[src/rtl/seg7_scan_ctrl.sv]
// seg7_scan_ctrl: time-multiplexed 7-segment scan controller with blank gaps and frame-aligned updates.
// Optional macro SEG7_HEX_DECODE_EN enables hex glyphs for codes 10..15.
`default_nettype none

module seg7_scan_ctrl #(
  parameter int NUM_DIGITS   = 4,
  parameter int PRESCALE     = 16630,
  parameter int BLANK_CYCLES = 64
) (
  input  logic                    clk,
  input  logic                    rst,
  input  logic                    upd_valid,
  output logic                    upd_ready,
  input  logic [4*NUM_DIGITS-1:0] upd_digits,
  input  logic [NUM_DIGITS-1:0]   upd_dp,
  output logic [7:0]              seg,
  output logic [NUM_DIGITS-1:0]   dig_en,
  output logic                    frame_tick
);

  localparam int CW = $clog2(PRESCALE);
  localparam int IW = (NUM_DIGITS > 1) ? $clog2(NUM_DIGITS) : 1;
  localparam logic [CW-1:0] CNT_LAST  = CW'(PRESCALE - 1);
  localparam logic [CW-1:0] BLANK_END = CW'(BLANK_CYCLES);
  localparam logic [IW-1:0] IDX_LAST  = IW'(NUM_DIGITS - 1);

  typedef enum logic [0:0] {
    ST_BLANK = 1'b0,
    ST_DRIVE = 1'b1
  } state_t;

  state_t state, state_next;

  logic [CW-1:0]           cnt, cnt_next;
  logic [IW-1:0]           idx, idx_next;
  logic [4*NUM_DIGITS-1:0] active_digits, pend_digits, digits_sh;
  logic [NUM_DIGITS-1:0]   active_dp, pend_dp, dp_sh;
  logic                    pend_full;
  logic                    slot_end, frame_end, accept;
  logic [7:0]              seg_next;
  logic [NUM_DIGITS-1:0]   dig_en_next;

  function automatic logic [6:0] decode(input logic [3:0] code);
    logic [6:0] abcdefg;
    case (code)
      4'd0:    abcdefg = 7'b1111110;
      4'd1:    abcdefg = 7'b0110000;
      4'd2:    abcdefg = 7'b1101101;
      4'd3:    abcdefg = 7'b1111001;
      4'd4:    abcdefg = 7'b0110011;
      4'd5:    abcdefg = 7'b1011011;
      4'd6:    abcdefg = 7'b1011111;
      4'd7:    abcdefg = 7'b1110000;
      4'd8:    abcdefg = 7'b1111111;
      4'd9:    abcdefg = 7'b1111011;
`ifdef SEG7_HEX_DECODE_EN
      4'd10:   abcdefg = 7'b1110111;
      4'd11:   abcdefg = 7'b0011111;
      4'd12:   abcdefg = 7'b1001110;
      4'd13:   abcdefg = 7'b0111101;
      4'd14:   abcdefg = 7'b1001111;
      4'd15:   abcdefg = 7'b1000111;
`endif
      default: abcdefg = 7'b0000000;
    endcase
    return abcdefg;
  endfunction

  assign upd_ready = ~pend_full;
  assign accept    = upd_valid & ~pend_full;
  assign slot_end  = (cnt == CNT_LAST);
  assign frame_end = slot_end && (idx == IDX_LAST);

  always_comb begin
    cnt_next = slot_end ? '0 : cnt + 1'b1;
    idx_next = idx;
    if (slot_end) begin
      idx_next = (idx == IDX_LAST) ? '0 : idx + 1'b1;
    end
  end

  // Outputs are built from next-cycle slot position so the registered pins track cnt exactly.
  always_comb begin
    state_next  = state;
    seg_next    = '0;
    dig_en_next = '0;
    digits_sh   = active_digits >> {idx_next, 2'b00};
    dp_sh       = active_dp >> idx_next;
    case (state)
      ST_BLANK: if (cnt_next == BLANK_END) state_next = ST_DRIVE;
      ST_DRIVE: if (slot_end) state_next = ST_BLANK;
      default:  state_next = ST_BLANK;
    endcase
    if (state_next == ST_DRIVE) begin
      dig_en_next = NUM_DIGITS'(1) << idx_next;
      seg_next    = {decode(digits_sh[3:0]), dp_sh[0]};
    end
  end

  always_ff @(posedge clk or posedge rst) begin
    if (rst) begin
      state         <= ST_BLANK;
      cnt           <= '0;
      idx           <= '0;
      seg           <= '0;
      dig_en        <= '0;
      frame_tick    <= 1'b0;
      active_digits <= '0;
      active_dp     <= '0;
      pend_digits   <= '0;
      pend_dp       <= '0;
      pend_full     <= 1'b0;
    end else begin
      state      <= state_next;
      cnt        <= cnt_next;
      idx        <= idx_next;
      seg        <= seg_next;
      dig_en     <= dig_en_next;
      frame_tick <= frame_end;
      // accept is gated by ~pend_full, so these two branches never compete.
      if (frame_end && pend_full) begin
        active_digits <= pend_digits;
        active_dp     <= pend_dp;
        pend_full     <= 1'b0;
      end else if (accept) begin
        pend_digits <= upd_digits;
        pend_dp     <= upd_dp;
        pend_full   <= 1'b1;
      end
    end
  end

endmodule

`default_nettype wire

[config.mk]
export PLATFORM = asap7
export DESIGN_NAME = seg7_scan_ctrl
export DESIGN_NICKNAME = d
export VERILOG_FILES = /design/src/rtl/seg7_scan_ctrl.sv
export SDC_FILE = /design/constraint.sdc
export NUM_CORES = 1
export LEC_CHECK = 0
export ABC_AREA = 1
export BUFFER_PORTS_ARGS = -buffer_cell BUFx2_ASAP7_75t_R
export CAP_MARGIN = 10
export CORE_ASPECT_RATIO = 0.5
export CORE_UTILIZATION = 60
export CORNER = TC
export CTS_BUF_LIST = BUFx16f_ASAP7_75t_R
export CTS_CLUSTER_DIAMETER = 5
export DETAILED_ROUTE_END_ITERATION = 12
export PLACE_DENSITY = 0.86
export RECOVER_POWER = 100
export SYNTH_ARGS = -nofsm -noshare
export SYNTH_HDL_FRONTEND = slang
export SYNTH_SLANG_ARGS = --single-unit
[constraint.sdc]
# times in ps, capacitances in fF
create_clock -name clk -period 495 [get_ports clk]
set_clock_uncertainty 15 [all_clocks]
set_input_delay 148.5 -clock clk [delete_from_list [all_inputs] [get_ports clk]]
set_output_delay 148.5 -clock clk [all_outputs]
set_load 10 [all_outputs]
==> summary.txt, run 1 <==
Global route
  – First-pass GRT wire length: 1575 µm
  – Overflow after GRT: 0
  – Total track usage: 0.08877
  – Largest net degree at the start of global routing: 42
  – Vias in the first global route: 3286

Critical path
  – Top Family by Delay on Critical Path: simple AND/OR/NAND/NOR gates
  – Slowest-stage cell, CP: DFFASRHQNx1
  – Critical Path, Cell by Cell: NOR2x2 > AND2x4 > NAND2x2 > OAI21x1 > NAND2x1 > INVx8 > AOI21x1 > NOR2x1 > INVx1 > NOR2x2 > OAI21x1 > NOR2x1
  – Worst EP required: 519 ps
  – Crit-path max cell delay: 81 ps
  – Crit path kind: flop to flop
  – Crit-path max FO: 9
  – Buf/Inv on CP: 2
  – Worst Path Arrival: 472 ps
  – R2r setup slk: 47 ps
  – Startpoint Class: flop
  – CP endpoint kind: flop

Outcome
  – Status: finished, final reports clean

Clock network
  – Worst-skew pair later-pin latency: 47 ps
  – TritonCTS clock tree: done
  – TritonCTS buffer count: 9
  – Hold-fix buffers, CTS: 0
  – Resized Gates After CTS: 0
  – CTS sink cnt: 72
  – Longest Clk Path Bufs: 2
  – Postcts setup bufs: 0
  – H-Tree Depth: 3
  – CTS root buf: BUFx16f
  – Worst-path clk slew: 12 ps

Route
  – Via count of the routed design: 3541
  – Routed len/inst: 1.629 µm
  – Routed Antenna Nets: 0
  – M4 WL: 99 µm
  – Drt first-iter violations: 42
  – Top layer in use: M5
  – M2 Wirelength: 355 µm
  – DRT Pass-1 Iters: 4
  – Post-Route WL: 919 µm
  – M3 routed WL: 441 µm
  – Drt drc: 0
  – Avg Vias per Cell: 6.278

Job
  – Max Cap Violations: 0

Logic synthesis
  – Ys Warns: 1
  – Synth Register Bits: 72
  – Cell area after synthesis: 57.96 µm²
  – Post-synth cell types: 30
  – Post-Syn Instances: 404
  – Seq/Total Area, Yosys: 0.4709
  – Post-synthesis async set-or-reset flop share: 1.000
  – Mapped Avg Cell Area: 0.1435 µm²
  – Top_reg_cell synth: DFFASRHQNx1

Floorplanning
  – Starting Density: 0.6211
  – I/O pin count: 37
  – Core area: 93.31 µm²
  – Die Y: 8.950 µm
  – Row count: 25
  – Die area: 142.3 µm²
  – Die X: 15.90 µm

STA
  – Slew Limit Fails: 0
  – Fmax: 2.233 GHz
  – Measured slew at the worst slew-check pin: 312.8 ps
  – Unrepaired setup endpoints after global routing: false
  – Fraction of the cycle the final worst path needs: 0.9047
  – # setup viols final: 0
  – Setup TNS: 0 ps
  – Tmin final: 447.8 ps
  – Worst slew margin: 0.02261
  – Final hold vios: 0
  – WHS: 40.94 ps

Final layout
  – P&R area growth vs syn: 15.80%
  – Antenna Cells: 0
  – Fraction of layout cells with a size suffix above 1: 0.1751
  – Final net count: 532
  – Fillers: 476

Pwr
  – Power Density: 6080 nW/µm²
  – Overall power: 0.4080 mW
  – Peak VDD IR: 0.002528 V
  – P_leak: 49.84 nW

Hold path
  – Worst Hold Class: flop to flop

Placement
  – Port Buffers: 36
  – Post-DP HPWL: 668.8 µm
  – GPL Wtd Cong: 0.5642
-- through the flow --
step	worst slack, ps	utilization	std cells	instance area, µm²
after global placement	74.36	0.6869	548	64.09
final	47.19	0.7192	564	67.11
after floorplan	103.0	-	475	61.06
after CTS	61.40	0.7241	564	67.56
after detailed placement	65.73	0.6869	548	64.09
after global routing	25.99	0.7192	564	67.11
-- registers in the layout, summed over array words and instances (netlist names) --
register       count
dig_en             4
state              1
active_digits     16
idx                2
cnt               15
pend_dp            4
active_dp          4
frame_tick         1
pend_digits       16
seg                8
pend_full          1
-- cell usage in the layout, fill, tap and decap left out --
cell         synthesis  layout
NOR2x1              70      73
BUFx2                9      38
NAND2x2              8       6
AND2x4               2       2
NOR2x2               8       5
NAND2x1             34      36
OA21x2               3       3
INVx6                0       2
NOR3x2               2       2
XOR2x2               4       4
BUFx16f              0       9
TIEHIx1              1      72
INVx2                3       3
NOR3x1               5       5
AND3x1              10      10
NAND3x1              8       8
INVx8                1       1
INVx3                0       1
DFFASRHQNx1         72      72
OR2x2                1       1
AO21x1              44      44
OAI21x1             21      21
XNOR2x2              1       1
INVx4                1       2
INVx1               56      59
OR4x1                2       2
AND2x2               7       7
OR3x1                1       1
OA211x2              3       3
AOI21x1             21      21
-- cells by family after synthesis --
logic type | Yosys count | synth area share
flip-flops | 72 | 0.4709
AND/OR/NAND/NOR | 158 | 0.2805
AO/OA/AOI/OAI | 92 | 0.1623
XOR/XNOR | 5 | 0.01384
buffers and inverters | 76 | 0.07170
other | 1 | 0.0007547
-- power by group --
part | switching, mW | total, mW | internal, mW
logic | 0.0203 | 0.0416 | 0.0212
registers | 0.0160 | 0.155 | 0.139
clock network | 0.0806 | 0.212 | 0.131
-- path summary, 6_finish.rpt --
path / start / to / cells past startpoint
max: cnt[6]$_DFF_PP0_ / seg[1]$_DFF_PP0_ / 12
min: pend_digits[11]$_DFFE_PP0P_ / active_digits[11]$_DFFE_PP0P_ / 1
max reg2reg: cnt[6]$_DFF_PP0_ / seg[1]$_DFF_PP0_ / 12
min reg2reg: pend_digits[11]$_DFFE_PP0P_ / active_digits[11]$_DFFE_PP0P_ / 1
max in group asynchronous: rst / active_dp[2]$_DFFE_PP0P_ / 3
min in group asynchronous: rst / cnt[2]$_DFF_PP0_ / 2
-- layout make-up --
cell class	instances	area, µm²	area share
timing repair buffer	38	2.770	0.04128
sequential	72	27.29	0.4067
tap	50	1.458	0.02172
inverter	61	2.799	0.04171
tie	72	3.149	0.04693
clock buffer	9	2.887	0.04302
clock inverter	7	0.5832	0.008690
multi-input combinational	255	26.17	0.3900
-- cells in the mapped netlist (all sizes together), types with 4 or more instances --
| cell | instances | area, µm² |
|---|---|---|
| AOI21 | 21 | 2.449 |
| NOR3 | 7 | 1.385 |
| AND3 | 10 | 0.8748 |
| NOR2 | 78 | 7.290 |
| NAND3 | 8 | 1.283 |
| INV | 61 | 2.858 |
| NAND2 | 42 | 4.141 |
| XOR2 | 4 | 0.6415 |
| AO21 | 44 | 3.849 |
| OAI21 | 21 | 2.449 |
| BUF | 15 | 1.298 |
| AND2 | 9 | 0.9040 |
| DFFASRHQN | 72 | 27.29 |
-- routing by layer --
| metal | track usage | vias to the layer above |
|---|---|---|
| M1 | - | 1399 |
| M2 | 0.2103 | 1923 |
| M3 | 0.1684 | 194 |
| M4 | 0.03653 | 25 |
| M5 | 0.02072 | 0 |
| M6 | 0 | 0 |
| M7 | 0 | - |
Power figures use the tool's default switching activity.
==> run 2, diff against run 1 <==
CORE_MARGIN = 2   (was not set)
clock period = 490 ps   (was 495 ps; I/O delays follow)
==> run 2 against run 1 <==
Against the previous run: worst setup slack worse by 11 ps; fmax is 1.4% lower; via count is 0.28% higher; final cell count stayed put; critical path depth stayed put; critical endpoint unchanged; register-to-register slack worse by 11 ps; hold slack better by 2.0 ps; highest routed layer unchanged; utilization is 0.53 points higher; combinational power is 2% higher; cell area is 0.74% higher.
==> summary.txt, run 2 (synthesis results as in run 1) <==
STA
  – Unrepaired setup endpoints after global routing: false
  – Fmax: 2.203 GHz (-1.4%)
  – Fraction of the cycle the final worst path needs: 0.9264 (+0.02178)
  – Slew Limit Fails: 0 (unchanged)
  – Worst slew margin: 0.2603 (+0.2376)
  – # setup viols final: 0 (unchanged)
  – Tmin final: 454.0 ps (+6.148 ps)
  – Final hold vios: 0 (unchanged)
  – Measured slew at the worst slew-check pin: 236.7 ps (-76.05 ps)
  – Setup TNS: 0 ps (unchanged)
  – Setup slack after layout: 36.04 ps (-11.15 ps)

Floorplanning
  – Die X: 17.90 µm (+13%)
  – Die Y: 10.95 µm (+22%)
  – Row count: 25 (unchanged)
  – Core area: 93.31 µm² (unchanged)
  – Die area: 196.0 µm² (+38%)
  – I/O pin count: 37 (unchanged)
  – Starting Density: 0.6211 (unchanged)

Final layout
  – Fillers: 467 (-1.9%)
  – Most common cell after layout, fill and taps aside: NOR2x1
  – Post-route insts no fill: 564 (unchanged)
  – Most frequent cells in the layout: NOR2x1 (73), DFFASRHQNx1 (72), TIEHIx1 (72)
  – FF+latch area: 27.29 µm² (unchanged)
  – Footprint of the multi-input gates: 26.17 µm² (unchanged)
  – Final instance area: 67.61 µm² (+0.74%)
  – Antenna Cells: 0 (unchanged)
  – Fraction of layout cells with a size suffix above 1: 0.1770 (+0.001946)
  – P&R area growth vs syn: 16.65%
  – Final net count: 532 (unchanged)
  – Biggest regs: active_digits: 16 flops, pend_digits: 16 flops, cnt: 15 flops

Route
  – Post-Route WL: 951 µm (+3.5%)
  – Routed Antenna Nets: 0 (unchanged)
  – DRT Pass-1 Iters: 4 (unchanged)
  – Drt drc: 0 (unchanged)
  – Routed len/inst: 1.686 µm (+3.5%)
  – Avg Vias per Cell: 6.296 (+0.28%)
  – Drt first-iter violations: 190 (+350%)
  – Via count of the routed design: 3551 (+0.28%)

Clock network
  – CTS root buf: BUFx16f
  – Worst-path clk slew: 12 ps (about the same)
  – Worst-skew pair later-pin latency: 49 ps (+2 ps)
  – CTS sink cnt: 72 (unchanged)
  – Hold-fix buffers, CTS: 0 (unchanged)
  – Resized Gates After CTS: 0 (unchanged)
  – H-Tree Depth: 3 (unchanged)
  – TritonCTS buffer count: 9 (unchanged)
  – Longest Clk Path Bufs: 2 (unchanged)
  – Postcts setup bufs: 0 (unchanged)
  – TritonCTS clock tree: done

Critical path
  – Crit path kind: flop to flop
  – Worst Path Arrival: 478 ps (+6 ps)
  – Crit-path max FO: 12 (+3)
  – Startpoint Class: flop
  – Worst EP required: 514 ps (-6 ps)
  – CP endpoint kind: flop

Pwr
  – Sw Ratio: 0.2910 (+0.004429)
  – Peak VDD IR: 0.002417 V (-4.4%)
  – Switching pwr: 0.1212 mW (+3.6%)
  – P_leak: 49.97 nW (+0.26%)
  – P_int: 0.2951 mW (+1.4%)
  – Sequential Power Share: 0.376 (-0.003)
  – Power share of the combinational group: 0.102 (about the same)
  – Clk pwr share: 0.522 (+0.003)
  – Power Density: 6157 nW/µm² (+1.3%)
  – Overall power: 0.4163 mW (+2.0%)

Hold path
  – Worst Hold Class: flop to flop

Placement
  – GPL Wtd Cong: 0.5624 (-0.32%)
  – DP Worst Slack: 58.08 ps (-7.648 ps)
  – Post-DP Area: 64.09 µm² (unchanged)
  – Inst Count DP: 548 (unchanged)
  – Port Buffers: 36 (unchanged)
  – Post-DP HPWL: 716.3 µm (+7.1%)

Global route
  – Vias in the first global route: 3230 (-1.7%)
  – Overflow after GRT: 0 (unchanged)
  – Largest net degree at the start of global routing: 46 (+9.5%)
  – Total track usage: 0.06255 (-0.02622)
  – First-pass GRT wire length: 1601 µm (+1.7%)

Outcome
  – Status: finished, final reports clean

Job
  – Max Cap Violations: 0 (unchanged)
## run 2: cell types whose count changed in the layout (fill, tap and decap cells not counted)
cell	delta
INVx5	+2
INVx3	-1
CKINVDCx5p33	+2
INVx6	-2
INVx1	-1
## run 2: stage by stage
| stage | hold WS [ps] | util |
|---|---|---|
| global placement | 42.73 | 0.6869 |
| floorplan | 41.72 | - |
| detailed placement | 42.83 | 0.6869 |
| finish | 42.97 | 0.7245 |
| global route | 44.31 | 0.7245 |
| CTS | 42.74 | 0.7294 |
## run 2: layout make-up
type,count,area share
clock inverters,7,0.01596
well taps,50,0.02157
flip-flops and latches,72,0.4037
inverters,61,0.04141
multi-input cells,255,0.3871
tie cells,72,0.04658
clock buffers,9,0.04270
repair buffers,38,0.04097
## run 2: metal layers
layer / vias to the layer above / global-route usage / wire (µm)
M7: - / 0 / 0
M6: 0 / 0 / 0
M5: 0 / 0.01574 / 26
M4: 34 / 0.02537 / 90
M3: 183 / 0.1189 / 467
M2: 1935 / 0.1454 / 367
M1: 1399 / - / -
## run 2: power by group through the flow
stage,Sequential [mW],Combinational (mW),Clock [mW]
2_1_floorplan,0.158,0.0357,0
3_3_place_gp,0.158,0.0413,0
3_5_place_dp,0.159,0.0420,0
4_1_cts,0.157,0.0425,0.219
5_1_grt,0.158,0.0451,0.226
6_report,0.157,0.0424,0.217
## run 2: worst paths after layout
kind,startpoint,end,slack (ps),cells past startpoint
max,cnt[1]$_DFF_PP0_,seg[1]$_DFF_PP0_,36,12
min,pend_dp[1]$_DFFE_PP0P_,active_dp[1]$_DFFE_PP0P_,43,1
max reg2reg,cnt[1]$_DFF_PP0_,seg[1]$_DFF_PP0_,36,12
min reg2reg,pend_dp[1]$_DFFE_PP0P_,active_dp[1]$_DFFE_PP0P_,43,1
max in group asynchronous,rst,active_digits[14]$_DFFE_PP0P_,144,3
min in group asynchronous,rst,dig_en[2]$_DFF_PP0_,142,2
## run 2: critical path, stage by stage, from the launching register on
cell	delay (ps)
DFFASRHQNx1	84
INVx1	27
NOR2x1	20
NAND2x1	22
NOR2x1	23
NAND3x1	74
NAND3x1	20
AOI21x1	18
NOR2x1	25
INVx1	30
NOR2x2	21
OAI21x1	38
NOR2x1	22
==> run 3, diff against run 2 <==
BUFFER_PORTS_ARGS = not set   (was -buffer_cell BUFx2_ASAP7_75t_R)
DONT_BUFFER_PORTS = 1   (was not set)
PLACE_DENSITY = 0.82   (was 0.86)
==> run 3 against run 2 <==
Against the previous run: hold slack better by 0.82 ps; sequential share of layout area rose by 1.9 points; global-route usage decreased by 0.27 points; sequential power hardly changed; largest power group unchanged; die area is the same; final cell count shrank 6.2%; wire length fell by 1.6%; cell area decreased by 4.5%.
==> summary.txt, run 3 (synthesis results as in run 1) <==
Clock network
  – Longest Clk Path Bufs: 2 (unchanged)
  – CTS root buf: BUFx16f
  – Resized Gates After CTS: 0 (unchanged)
  – H-Tree Depth: 3 (unchanged)
  – TritonCTS buffer count: 9 (unchanged)
  – Postcts setup bufs: 0 (unchanged)
  – Hold-fix buffers, CTS: 0 (unchanged)
  – Worst-path clk slew: 11 ps (about the same)
  – Worst-skew pair later-pin latency: 49 ps (about the same)
  – CTS sink cnt: 72 (unchanged)
  – TritonCTS clock tree: done

STA
  – Fmax: 2.261 GHz (+2.6%)
  – Slew Limit Fails: 0 (unchanged)
  – Measured slew at the worst slew-check pin: 276.5 ps (+39.75 ps)
  – Unrepaired setup endpoints after global routing: false
  – WHS: 43.79 ps (+0.8249 ps)
  – Tmin final: 442.3 ps (-11.64 ps)
  – Fraction of the cycle the final worst path needs: 0.9027 (-0.02376)
  – Final hold vios: 0 (unchanged)
  – Worst slew margin: 0.1360 (-0.1242)
  – # setup viols final: 0 (unchanged)
  – Setup slack after layout: 47.69 ps (+11.64 ps)
  – Setup TNS: 0 ps (unchanged)

Route
  – Drt drc: 0 (unchanged)
  – Avg Vias per Cell: 6.510 (+3.4%)
  – Routed len/inst: 1.769 µm (+4.9%)
  – Via count of the routed design: 3444 (-3.0%)
  – M2 Wirelength: 372 µm (+1.4%)
  – M3 routed WL: 443 µm (-5.1%)
  – M4 WL: 96 µm (+6.7%)
  – Routed Antenna Nets: 0 (unchanged)
  – Post-Route WL: 936 µm (-1.6%)
  – Top layer in use: M5
  – DRT Pass-1 Iters: 4 (unchanged)
  – Drt first-iter violations: 65 (-66%)

Critical path
  – Crit path kind: flop to flop
  – Startpoint Class: flop
  – CP endpoint kind: flop
  – Worst EP required: 514 ps (about the same)
  – Worst Path Arrival: 466 ps (-12 ps)
  – Crit-path max FO: 9 (-3)

Final layout
  – Fraction of layout cells with a size suffix above 1: 0.1169 (-0.06013)
  – Most frequent cells in the layout: NOR2x1 (73), DFFASRHQNx1 (72), TIEHIx1 (72)
  – Most common cell after layout, fill and taps aside: NOR2x1
  – P&R area growth vs syn: 11.40%
  – Biggest regs: active_digits: 16 flops, pend_digits: 16 flops, cnt: 15 flops
  – Antenna Cells: 0 (unchanged)
  – Final instance area: 64.56 µm² (-4.5%)
  – Final net count: 499 (-6.2%)
  – Fillers: 481 (+3.0%)

Floorplanning
  – Row count: 25 (unchanged)
  – Die area: 196.0 µm² (unchanged)
  – Core area: 93.31 µm² (unchanged)
  – Die Y: 10.95 µm (unchanged)
  – I/O pin count: 37 (unchanged)
  – Die X: 17.90 µm (unchanged)
  – Starting Density: 0.6211 (unchanged)

Global route
  – Vias in the first global route: 3039 (-5.9%)
  – First-pass GRT wire length: 1527 µm (-4.6%)
  – Largest net degree at the start of global routing: 42 (-8.7%)
  – Total track usage: 0.05980 (-0.002749)
  – Overflow after GRT: 0 (unchanged)

Pwr
  – P_leak: 46.91 nW (-6.1%)
  – Overall power: 0.4027 mW (-3.3%)
  – Peak VDD IR: 0.002761 V (+14%)
  – Power Density: 6238 nW/µm² (+1.3%)

Job
  – Max Cap Violations: 0 (unchanged)

Hold path
  – Worst Hold Class: flop to flop

Placement
  – DP Worst Slack: 74.03 ps (+15.95 ps)
  – Post-DP HPWL: 706.4 µm (-1.4%)
  – Post-DP Area: 61.73 µm² (-3.7%)
  – GPL Wtd Cong: 0.5568 (-1.0%)
  – Port Buffers: 0 (-100%)

Outcome
  – Status: finished, final reports clean
run 3: path summary, 6_finish.rpt:
path	from	endpoint	slack, ps	depth (start not counted)
max reg2reg	cnt[11]$_DFF_PP0_	seg[1]$_DFF_PP0_	48	12
max in group asynchronous	rst	pend_dp[2]$_DFFE_PP0P_	151	2
max	cnt[11]$_DFF_PP0_	seg[1]$_DFF_PP0_	48	12
min in group asynchronous	rst	dig_en[2]$_DFF_PP0_	140	1
min reg2reg	pend_digits[9]$_DFFE_PP0P_	active_digits[9]$_DFFE_PP0P_	44	1
min	pend_digits[9]$_DFFE_PP0P_	active_digits[9]$_DFFE_PP0P_	44	1
run 3: power by group:
| part | switching [mW] | total, mW | internal [mW] |
|---|---|---|---|
| Clock | 0.0767 | 0.207 | 0.130 |
| Combinational | 0.0193 | 0.0383 | 0.0190 |
| Sequential | 0.0172 | 0.157 | 0.140 |
run 3: area by class of cell:
class                           count  area (µm²)  area share
Inverter                           61       2.843     0.04404
Clock buffer                        9       2.887     0.04472
Tap cell                           50       1.458     0.02258
Timing Repair Buffer                5      0.3937    0.006098
Tie cell                           72       3.149     0.04878
Multi-Input combinational cell    255       26.11      0.4045
Clock inverter                      5      0.4228    0.006549
Sequential cell                    72       27.29      0.4228
run 3: critical path: stages, from the launching register on:
cell and delay [ps]:
DFFASRHQNx1 90, NAND2x2 26, NOR2x1 16, NAND2x1 33, OAI21x1 17, NAND2x1 68
INVx8 23, AOI21x1 20, NOR2x1 25, INVx4 17, NOR2x2 15, OAI21x1 38
NOR2x1 23
run 3: metrics by stage:
| step | utilization | cells |
|---|---|---|
| 4_1_cts | 0.6970 | 529 |
| 2_1_floorplan | - | 475 |
| 3_3_place_gp | 0.6616 | 515 |
| 3_5_place_dp | 0.6616 | 515 |
| 6_report | 0.6919 | 529 |
| 5_1_grt | 0.6919 | 529 |
run 3: routing by layer:
metal,GRT usage,vias to the layer above
M4,0.02735,26
M3,0.1088,182
M5,0.01595,0
M2,0.1411,1905
M7,0,-
M6,0,0
M1,-,1331
